[src/rtl/clk_rst_seq_ctrl_if.sv]
// Request handshake into the clk/rst sequencer: a mask of domains to re-sequence,
// accepted only while the sequencer is idle.
interface clk_rst_seq_ctrl_if #(
  parameter int unsigned FANOUT = 4
);
  logic              req_valid;
  logic [FANOUT-1:0] req_mask;
  logic              req_ready;

  modport master (
    output req_valid,
    output req_mask,
    input  req_ready
  );

  modport slave (
    input  req_valid,
    input  req_mask,
    output req_ready
  );
endinterface

[src/rtl/clk_rst_seq_ctrl.sv]
// Reset/clock-enable sequencer: holds selected domains in reset with clocks gated, then
// releases them one at a time (clock enable, reset deassert, stagger gap) in index order.
module clk_rst_seq_ctrl #(
  parameter int unsigned FANOUT      = 4,
  parameter int unsigned HOLD_CYCLES = 8,
  parameter int unsigned CLK_LEAD    = 2,
  parameter int unsigned STAGGER     = 4
) (
  input  logic                     clk,
  input  logic                     rst_n,
  clk_rst_seq_ctrl_if.slave        req,
  output logic [FANOUT-1:0]        rst_n_out,
  output logic [FANOUT-1:0]        clk_en,
  output logic                     busy,
  output logic                     done
);

  localparam int unsigned MaxHl  = (HOLD_CYCLES > CLK_LEAD) ? HOLD_CYCLES : CLK_LEAD;
  localparam int unsigned MaxCyc = (MaxHl > STAGGER) ? MaxHl : STAGGER;
  localparam int unsigned CntW   = $clog2(MaxCyc + 1);
  localparam int unsigned IdxW   = (FANOUT > 1) ? $clog2(FANOUT) : 1;

  typedef enum logic [2:0] {
    StIdle,
    StHold,
    StScan,
    StLead,
    StStag,
    StDone
  } state_e;

  state_e            state_q, state_d;
  logic [CntW-1:0]   cnt_q, cnt_d;
  logic [IdxW-1:0]   idx_q, idx_d;
  logic [FANOUT-1:0] mask_q, mask_d;
  logic [FANOUT-1:0] rst_q, rst_d;
  logic [FANOUT-1:0] en_q, en_d;
  logic              busy_q, busy_d;
  logic              done_q, done_d;
  logic              ready_q, ready_d;

  logic last_idx;
  assign last_idx = (idx_q == IdxW'(FANOUT - 1));

  always_comb begin
    state_d = state_q;
    cnt_d   = '0;
    idx_d   = idx_q;
    mask_d  = mask_q;
    rst_d   = rst_q;
    en_d    = en_q;

    unique case (state_q)
      StIdle: begin
        if (req.req_valid && ready_q) begin
          mask_d  = req.req_mask;
          rst_d   = rst_q & ~req.req_mask;
          en_d    = en_q & ~req.req_mask;
          state_d = StHold;
        end
      end
      StHold: begin
        if (cnt_q == CntW'(HOLD_CYCLES - 1)) begin
          idx_d   = '0;
          state_d = StScan;
        end else begin
          cnt_d = cnt_q + CntW'(1);
        end
      end
      StScan: begin
        if (mask_q[idx_q]) begin
          en_d[idx_q] = 1'b1;
          state_d     = StLead;
        end else if (last_idx) begin
          state_d = StDone;
        end else begin
          idx_d = idx_q + IdxW'(1);
        end
      end
      StLead: begin
        if (cnt_q == CntW'(CLK_LEAD - 1)) begin
          rst_d[idx_q] = 1'b1;
          state_d      = StStag;
        end else begin
          cnt_d = cnt_q + CntW'(1);
        end
      end
      StStag: begin
        if (cnt_q == CntW'(STAGGER - 1)) begin
          if (last_idx) begin
            state_d = StDone;
          end else begin
            idx_d   = idx_q + IdxW'(1);
            state_d = StScan;
          end
        end else begin
          cnt_d = cnt_q + CntW'(1);
        end
      end
      StDone: begin
        state_d = StIdle;
      end
      default: begin
        state_d = StIdle;
      end
    endcase

    // Status flags are registered from the next state so they line up with it.
    ready_d = (state_d == StIdle);
    busy_d  = (state_d != StIdle);
    done_d  = (state_d == StDone);
  end

  always_ff @(posedge clk or negedge rst_n) begin
    if (!rst_n) begin
      state_q <= StHold;
      cnt_q   <= '0;
      idx_q   <= '0;
      mask_q  <= '1;
      rst_q   <= '0;
      en_q    <= '0;
      busy_q  <= 1'b1;
      done_q  <= 1'b0;
      ready_q <= 1'b0;
    end else begin
      state_q <= state_d;
      cnt_q   <= cnt_d;
      idx_q   <= idx_d;
      mask_q  <= mask_d;
      rst_q   <= rst_d;
      en_q    <= en_d;
      busy_q  <= busy_d;
      done_q  <= done_d;
      ready_q <= ready_d;
    end
  end

  assign rst_n_out     = rst_q;
  assign clk_en        = en_q;
  assign busy          = busy_q;
  assign done          = done_q;
  assign req.req_ready = ready_q;

endmodule
[src/flat_wrapper.sv]
// flat-port wrapper written by rule: the top's interface ports become plain ports
module clk_rst_seq_ctrl_flat 
#(
  parameter int unsigned FANOUT      = 4,
  parameter int unsigned HOLD_CYCLES = 8,
  parameter int unsigned CLK_LEAD    = 2,
  parameter int unsigned STAGGER     = 4
)
  (clk, rst_n, rst_n_out, clk_en, busy, done, req_req_valid, req_req_mask, req_req_ready);
  clk_rst_seq_ctrl_if #(.FANOUT(FANOUT)) req_i ();
  input  logic clk;
  input  logic rst_n;
  output logic [FANOUT-1:0] rst_n_out;
  output logic [FANOUT-1:0] clk_en;
  output logic busy;
  output logic done;
  input wire logic [$bits(req_i.req_valid)-1:0] req_req_valid;
  input wire logic [$bits(req_i.req_mask)-1:0] req_req_mask;
  output wire logic [$bits(req_i.req_ready)-1:0] req_req_ready;
  assign req_i.req_valid = req_req_valid;
  assign req_i.req_mask = req_req_mask;
  assign req_req_ready = req_i.req_ready;
  clk_rst_seq_ctrl #(.FANOUT(FANOUT), .HOLD_CYCLES(HOLD_CYCLES), .CLK_LEAD(CLK_LEAD), .STAGGER(STAGGER)) u_core (.clk(clk), .rst_n(rst_n), .req(req_i), .rst_n_out(rst_n_out), .clk_en(clk_en), .busy(busy), .done(done));
endmodule
[config.mk]
export PLATFORM = asap7
export DESIGN_NAME = clk_rst_seq_ctrl_flat
export DESIGN_NICKNAME = d
export VERILOG_FILES = /design/src/rtl/clk_rst_seq_ctrl_if.sv /design/src/rtl/clk_rst_seq_ctrl.sv /design/src/flat_wrapper.sv
export SDC_FILE = /design/constraint.sdc
export NUM_CORES = 1
export LEC_CHECK = 0
export BUFFER_PORTS_ARGS = -buffer_cell BUFx2_ASAP7_75t_R
export CAP_MARGIN = 20
export CORE_MARGIN = 1
export CORE_UTILIZATION = 37
export CORNER = TC
export DETAILED_ROUTE_END_ITERATION = 6
export PLACE_DENSITY = 0.66
export SLEW_MARGIN = 30
export SYNTH_ARGS = -nofsm -noshare
export SYNTH_HDL_FRONTEND = slang
export SYNTH_SLANG_ARGS = --single-unit
export TNS_END_PERCENT = 100
[constraint.sdc]
# times in ps, capacitances in fF
create_clock -name clk -period 335 [get_ports clk]
set_input_delay 33.5 -clock clk [delete_from_list [all_inputs] [get_ports clk]]
set_output_delay 33.5 -clock clk [all_outputs]
set_load 1 [all_outputs]
==> After elaboration in Yosys (flattened, before gate mapping) <==
Cells that the tools add are included.
{ "word_totals": {"in_bits": 7, "elab_cells": 72, "ff_bits": 24} }
{ "op_classes": {"reduce_logical": 12, "eq_ne": 15, "add_sub_neg": 2, "mux": 27, "n_lt_le_gt_ge": 2, "bitwise_logic": 5} }
{ "ops": {"columns": ["operator", "count"], "rows": [
  ["$mux W4", 7],
  ["$mux W3", 7],
  ["$pmux W4 S2", 2],
  ["$pmux W3 S5", 1],
  ["$pmux W4 S3", 1],
  ["$ne A2 B1 Y1 const B", 5],
  ["$and A4 B4 Y4", 2],
  ["$mux W2", 4],
  ["$or A4 B4 Y4", 2],
  ["$eq A3 B2 Y1 const B", 2],
  ["$eq A3 B3 Y1 const B", 2],
  ["$logic_not A3 Y1", 2],
  ["$pmux W2 S3", 1],
  ["$reduce_and A3 Y1", 2],
  ["$reduce_bool A3 Y1", 2],
  ["$add A4 B1 Y4 const B", 1],
  ["$eq A4 B1 Y1 const B", 1],
  ["$eq A4 B2 Y1 const B", 1],
  ["$eq A4 B3 Y1 const B", 1],
  ["$not A4 Y4", 1],
  ["$reduce_and A4 Y1", 1],
  ["$reduce_bool A2 Y1", 2],
  ["$eq A3 B1 Y1 const B", 1],
  ["$lt A2 B3 Y1 const B", 1],
  ["other kinds (9)", 11]
]} }

==> Depth between registers and ports, before layout <==
Gate-level depths: netlist of the first run.
{ "logic_depth": {"depth_word": 7, "mapped_depth": 7, "depth_no_buf": 5} }

==> Worst setup path before layout of the first run <==
No wires, ideal clock.
{ "synth_path": {"path_kind": "register to register", "startpoint": "register u_core.idx_q[1]", "endpoint": "register u_core.busy_q, in the netlist u_core.busy", "setup_time_ps": 8.7, "required_time_ps": 326.3, "path_slack_ps": 71.2, "arrival_ps": 255.0, "path_stages_with_launch": 7, "cell_sequence": "DFFASRHQNx1 -> BUFx3 -> OA211x2 -> OA21x2 -> OR4x1 -> BUFx6f -> OR3x1"} }
{ "synth_between": {"elab_chain_cells": 5, "elab_cells_between_ends": 9} }
{ "synth_rtl": {"columns": ["element", "line_no", "source"], "rows": [
  ["start: declaration", "clk_rst_seq_ctrl.sv:34", "logic [IdxW-1:0] idx_q, idx_d;"],
  ["start signal: assignment", "clk_rst_seq_ctrl.sv:128", "idx_q <= idx_d;"],
  ["$bmux W1 S2 / $eq A2 B2 Y1 (equally long branches)", "clk_rst_seq_ctrl.sv:71, clk_rst_seq_ctrl.sv:43", null],
  ["$mux W1 (implied by the code), or another cell as far along", "clk_rst_seq_ctrl.sv:71", "if (mask_q[idx_q]) begin"],
  ["$mux W3 (on tied branches)", "clk_rst_seq_ctrl.sv:71, clk_rst_seq_ctrl.sv:89", null],
  ["$pmux W3 S5 (*)", "clk_rst_seq_ctrl.sv:53", "unique case (state_q)"],
  ["via u_core.state_d[1]", "clk_rst_seq_ctrl.sv:32", "state_e state_q, state_d;"],
  ["$reduce_bool A3 Y1 (*)", "clk_rst_seq_ctrl.sv:110", "busy_d = (state_d != StIdle);"],
  ["via u_core.busy_d", "clk_rst_seq_ctrl.sv:38", "logic busy_q, busy_d;"],
  ["end signal: assignment", "clk_rst_seq_ctrl.sv:132", "busy_q <= busy_d;"],
  ["end: declaration", "clk_rst_seq_ctrl.sv:38", null]
]} }
Mark *: on every way through the listed nets, which the timed path passes. The rest lies on a longest branch. The select of a mux whose other input is x is not followed.
A chain may end at the register's enable or synchronous reset.

==> Worst setup path in the final report of the first run <==
{ "layout_path": {"startpoint": "register u_core.idx_q[1]", "endpoint": "register u_core.ready_q, in the netlist u_core.req.req_ready"} }
{ "layout_between": {"elab_chain_cells": 5, "elab_cells_between_ends": 9} }
{ "layout_rtl": {"columns": ["element", "line_no", "source"], "rows": [
  ["$bmux W1 S2 / $eq A2 B2 Y1 (equally long branches)", "clk_rst_seq_ctrl.sv:71, clk_rst_seq_ctrl.sv:43", null],
  ["$mux W1 (implied by the code), or another cell as far along", "clk_rst_seq_ctrl.sv:71", null],
  ["$mux W3 (on tied branches)", "clk_rst_seq_ctrl.sv:71, clk_rst_seq_ctrl.sv:89", null],
  ["$pmux W3 S5 (*)", "clk_rst_seq_ctrl.sv:53", null],
  ["$logic_not A3 Y1 (*)", "clk_rst_seq_ctrl.sv:109", "ready_d = (state_d == StIdle);"],
  ["via u_core.ready_d", "clk_rst_seq_ctrl.sv:40", "logic ready_q, ready_d;"],
  ["end signal: assignment", "clk_rst_seq_ctrl.sv:134", "ready_q <= ready_d;"],
  ["end: declaration", "clk_rst_seq_ctrl.sv:40", null]
]} }
Marks and branches as above.

==> results.cfg, run 1 <==
[timing]
setup_violations = 0
holdWs_ps = 2.09
finalMaxSlewViolations = 0
fin_ws_ps = 45.6
fmax_mhz = 3450
rsz0062_at_grt = false
fin_crit_ps = 289
relSlewSlack_pct = 64.6
fin_skew_ps = 5.66
period_share_pct = 86.4
setup-tns-final_ps = 0
hold_viol = 0
tightest_slew_ps = 113

[global_routing]
grt_pass1_vias = 1242
gr-total-overflow = 0
grt_pass1_wl_um = 566
grtUsageTotal_pct = 5.17
grt_max_degree = 25

[critical_path]
cp-startpoint = u_core.idx_q[1]
worstReg2RegStart = u_core.idx_q[1]
cp-endpoint = u_core.req.req_ready
worstPathArrival_ps = 321
worstSetupPathType = reg -> reg
endpoint_kind = flop
cp_slowest_cell = DFFASRHQNx1
ff2ff_setup_slack_ps = 46
cp_max_fo = 12
reg2regPathDepth = 5
cpPeakStageDelay_ps = 109
worst_ep_required_time_ps = 366
cp-start-kind = flop
r2r-end = u_core.req.req_ready
crit_chain = NAND2x1 > OA211x2 > OA21x2 > OR4x1 > NOR3x1

[power]
p_comb_share_pct = 51.5
swShare_pct = 41.5
power_uw = 406
p_per_area_nw_per_um2 = 17500
vdd_drop_max_v = 0.00333
clock_power_share_pct = 9.3
internal_power_uw = 238
seqPwrFrac_pct = 39.2
netSwitchingPower_uw = 169
p_leak_nw = 15.0

[job]
maxCapViolCount = 0

[die]
die_h_um = 9.24
rows = 26
die_w_um = 9.24
dieArea_um2 = 85.3
core_area_um2 = 50.4
start_util_pct = 38.4
io_pins = 18

[final_layout]
stdcell_count = 232
multi_input_area_um2 = 8.51
layout.nets = 188
utilization_pct = 46.0
final_cell_mix = 24 x BUFx2, 24 x DFFASRHQNx1, 24 x TIEHIx1
fill_cells = 272
area_delta_synth_final_pct = 19.7
n_antenna_cell = 0
drive_gt1_share_pct = 28.9
regArea_um2 = 9.10
final_area_um2 = 23.2

[drt]
ant_nets = 0
routedWlPerCell_um = 1.48
vias_per_cell = 5.78
drc = 0
drt_iter0_markers = 31
wirelength_um = 344
firstDrtPassIters = 3
num_vias = 1340

[synthesis]
ys.flop_type = DFFASRHQNx1
avgSynthCellArea_um2 = 0.141
synth_top_cell_area_share_pct = 47.0
synth_area_um2 = 19.4
ys_seq_area_share_pct = 47.0
synthArstFlopShare_pct = 100
ys_top_cells_by_area = DFFASRHQNx1 47%, OA21x2 5.3%, INVx1 4.7%
ys_types = 29
yosys_warnings = 1
yosysTopAreaCell = DFFASRHQNx1
ys_ff_latch = 24
synth_cells = 137

[placed_design]
place_area_um2 = 22.6
place_inst = 224
gp_congestion = 0.498
io_buffers = 17
dpl_worst_slack_ps = 53.1
hpwl_um = 264

[clocking]
cts.sinks = 24
cts_htree_levels = 1
clk_latency_ps = 51
path_clk_slew_ps = 45
clock_path_buffers = 2
cts_buffers = 3
cts_root_buf = BUFx2
cts_setup_buffers = 0
cts_tree = done

[min_path]
hp-class = in -> reg

[status]
status = completed
## sequential cells by signal, summed over array words and instances, names as in the netlist
register	flops
u_core.mask_q	4
u_core.req.req_ready	1
u_core.busy	1
u_core.idx_q	2
u_core.done	1
u_core.clk_en	4
u_core.state_q	3
u_core.rst_n_out	4
u_core.cnt_q	4
## routing by layer
layer	global-route usage (%)	routed length (µm)	part of all wire (%)	vias to the layer above
M3	9.75	164	48	73
M6	0	0	0	0
M1	-	-	-	522
M7	0	0	0	-
M4	1.62	26	7.6	11
M2	12.1	142	41	734
M5	1.79	10	2.9	0
## cells in the mapped netlist (3+ instances only)
cell and instances:
BUFx3 3, INVx1 21, AOI21x1 3, OR3x1 10
DFFASRHQNx1 24, OAI21x1 5, NAND2x1 9, NOR2x1 5
OA211x2 4, AO21x1 8, AND2x2 5, OA21x2 10
AND3x1 8
## kinds of logic (layout without fill, tap and decap cells)
family / after synthesis / count (layout) / share of synthesized area (%)
and+or+nand+nor: 46 / 46 / 22.2
AOI/OAI and AO/OA: 35 / 35 / 20.1
buffers and inverters: 29 / 49 / 8.88
DFF: 24 / 24 / 47.0
xor gates and xnor gates: 2 / 2 / 1.66
other: 1 / 24 / 0.226
## layout make-up
class                           count  share of cell area, %
Tap cell                           52                   6.54
Inverter                           22                   4.40
Clock inverter                      1                  0.314
Clock buffer                        3                  0.943
Timing Repair Buffer               23                   7.35
Sequential cell                    24                   39.2
Multi-Input combinational cell     83                   36.7
Tie cell                           24                   4.53
## power groups by stage
stage / clock network [mW] / registers, mW / logic [mW]
after floorplan: 0 / 0.149 / 0.205
after global placement: 0 / 0.162 / 0.206
after detailed placement: 0 / 0.162 / 0.207
after CTS: 0.0386 / 0.159 / 0.209
after global routing: 0.0410 / 0.162 / 0.219
final: 0.0377 / 0.159 / 0.209
## how the worst min path moves through the flow
stage / slack, ps / start / end / cells past startpoint
6_report: 2 / req_req_mask[1] / u_core.mask_q[1] / 3
5_1_grt: 0.2 / req_req_mask[1] / u_core.clk_en[1] / 3
4_1_cts: 0.4 / req_req_mask[0] / u_core.rst_n_out[0] / 3
3_5_place_dp: 55 / rst_n / u_core.clk_en[0] / 1
3_3_place_gp: 55 / rst_n / u_core.clk_en[0] / 1
2_1_floorplan: 7 / rst_n / u_core.busy / 0
## critical path, delay by kind of cell (launching register included)
family / cells / cell delay, ps
AND/OR/NAND/NOR: 3 / 83
AO/OA/AOI/OAI: 2 / 76
flip-flops: 1 / 109
## repair_timing
| item | CTS | global route |
|---|---|---|
| hold buffers | 2 | 2 |
| gates resized for setup | 0 | 0 |
| hold endpoints to repair | 19 | 4 |
No activity file was read; power rests on OpenSTA's default activity.
==> run 2, diff against run 1 <==
- BUFFER_PORTS_ARGS: -buffer_cell BUFx2_ASAP7_75t_R -> -buffer_cell BUFx4_ASAP7_75t_R
- PLACE_DENSITY: 0.66 -> 0.61
==> run 2 against run 1 <==
  * Sequential share of layout area down 0.70 points
  * Critical path depth unchanged
  * Flip-flop and latch count stayed put
  * Clock power shrank 3%
  * Global-route usage hardly changed
  * Wire length is 1.7% higher
  * Fmax up 1.8%
  * Register-to-register slack better by 5 ps
  * Total power grew 1.8%
  * Highest routed layer unchanged
==> results.cfg, run 2 (same netlist as run 1, synthesis figures left out) <==
[drt]
drt_iter0_markers = 25
wirelength_um = 350
firstDrtPassIters = 3
drc = 0
vias_per_cell = 5.88
ant_nets = 0
num_vias = 1359
routedWlPerCell_um = 1.52

[min_path]
whs_path_depth = 2
hp-class = in -> reg
holdPathEnd = u_core.mask_q[3]
hold_path.startpoint = req_req_mask[3]

[timing]
rsz0062_at_grt = false
setup_violations = 0
hold_viol = 0
period_share_pct = 84.9
fin_crit_ps = 284
tightest_slew_ps = 105
holdWs_ps = 7.25
fmax_mhz = 3520
setup-tns-final_ps = 0
relSlewSlack_pct = 67.1
fin_ws_ps = 50.7
finalMaxSlewViolations = 0
fin_skew_ps = 6.19

[final_layout]
layout.nets = 187
final_area_um2 = 23.6
utilization_pct = 46.8
stdcell_count = 231
n_antenna_cell = 0
final_cell_mix = 24 x DFFASRHQNx1, 24 x TIEHIx1, 21 x INVx1
area_delta_synth_final_pct = 21.9
fill_cells = 265
drive_gt1_share_pct = 28.5

[die]
core_area_um2 = 50.4
dieArea_um2 = 85.3
die_h_um = 9.24
io_pins = 18
die_w_um = 9.24
start_util_pct = 38.4
rows = 26

[critical_path]
endpoint_kind = flop
ff2ff_setup_slack_ps = 51
cp_slowest_cell = DFFASRHQNx1
reg2regPathDepth = 5
r2r-end = u_core.req.req_ready
worstPathArrival_ps = 320
worst_ep_required_time_ps = 371
path_buf_inv = 0
cpPeakStageDelay_ps = 109
cp-start-kind = flop
crit_chain = NAND2x1 > OA211x2 > OA21x2 > OR4x1 > NOR3x1
cp_max_fo = 12
critical_path.top_delay_family = flip-flops
worstSetupPathType = reg -> reg
worstReg2RegStart = u_core.idx_q[1]

[clocking]
cts.sinks = 24
cts_tree = done
path_clk_slew_ps = 43
cts_htree_levels = 1
clk_latency_ps = 51
cts_buffers = 3
cts_setup_buffers = 0
cts_root_buf = BUFx2
clock_path_buffers = 2

[placed_design]
io_buffers = 17
dpl_worst_slack_ps = 52.2
place_inst = 224
place_area_um2 = 23.1
gp_congestion = 0.501
hpwl_um = 267

[power]
p_per_area_nw_per_um2 = 17500
p_leak_nw = 16.0
power_uw = 414
vdd_drop_max_v = 0.00402

[global_routing]
grt_max_degree = 24
grt_pass1_vias = 1233
grtUsageTotal_pct = 5.21
grt_pass1_wl_um = 576
gr-total-overflow = 0

[job]
maxCapViolCount = 0

[status]
status = completed
==> run 2: cell types whose count changed in the layout (fill, tap and decap cells not counted) <==
cell   change
BUFx2     -18
BUFx4     +17
==> run 2: metal layers <==
metal	wire length, µm	track usage [%]
M5	8	1.19
M4	30	2.23
M6	0	0
M2	141	11.8
M3	169	10.2
M7	0	0
==> run 2: final cells by class <==
class	count	area [µm²]	share of cell area [%]
flip-flops and latches	24	9.10	38.5
multi-input cells	83	8.51	36.0
repair buffers	22	2.13	9.01
well taps	52	1.52	6.42
tie cells	24	1.05	4.44
inverters	22	1.02	4.32
clock buffers	3	0.219	0.926
clock inverters	1	0.0729	0.309
==> run 2: where the power goes <==
part	internal, mW	leakage (nW)	switching (mW)
Clock	0.0106	0.281	0.0261
Combinational	0.114	11.8	0.104
Sequential	0.123	3.97	0.0366
==> run 2: how the worst max path moves through the flow <==
stage,start,end,cells past startpoint
finish,u_core.idx_q[1],u_core.req.req_ready,5
global route,u_core.idx_q[1],u_core.req.req_ready,5
CTS,u_core.idx_q[1],u_core.req.req_ready,5
detailed placement,u_core.idx_q[1],u_core.req.req_ready,5
global placement,u_core.idx_q[1],u_core.req.req_ready,5
floorplan,u_core.idx_q[1],u_core.busy,6
==> run 2: repair_timing <==
action	4_1_cts	5_1_grt
hold buffers	3	0
hold endpoints to repair	24	0
resized for setup	0	0
==> run 2: worst reg2reg max path, delay by kind of cell (launching register included) <==
kind,cells,stage delay [ps]
DFF,1,109
and+or+nand+nor,3,86
AOI/OAI and AO/OA,2,76
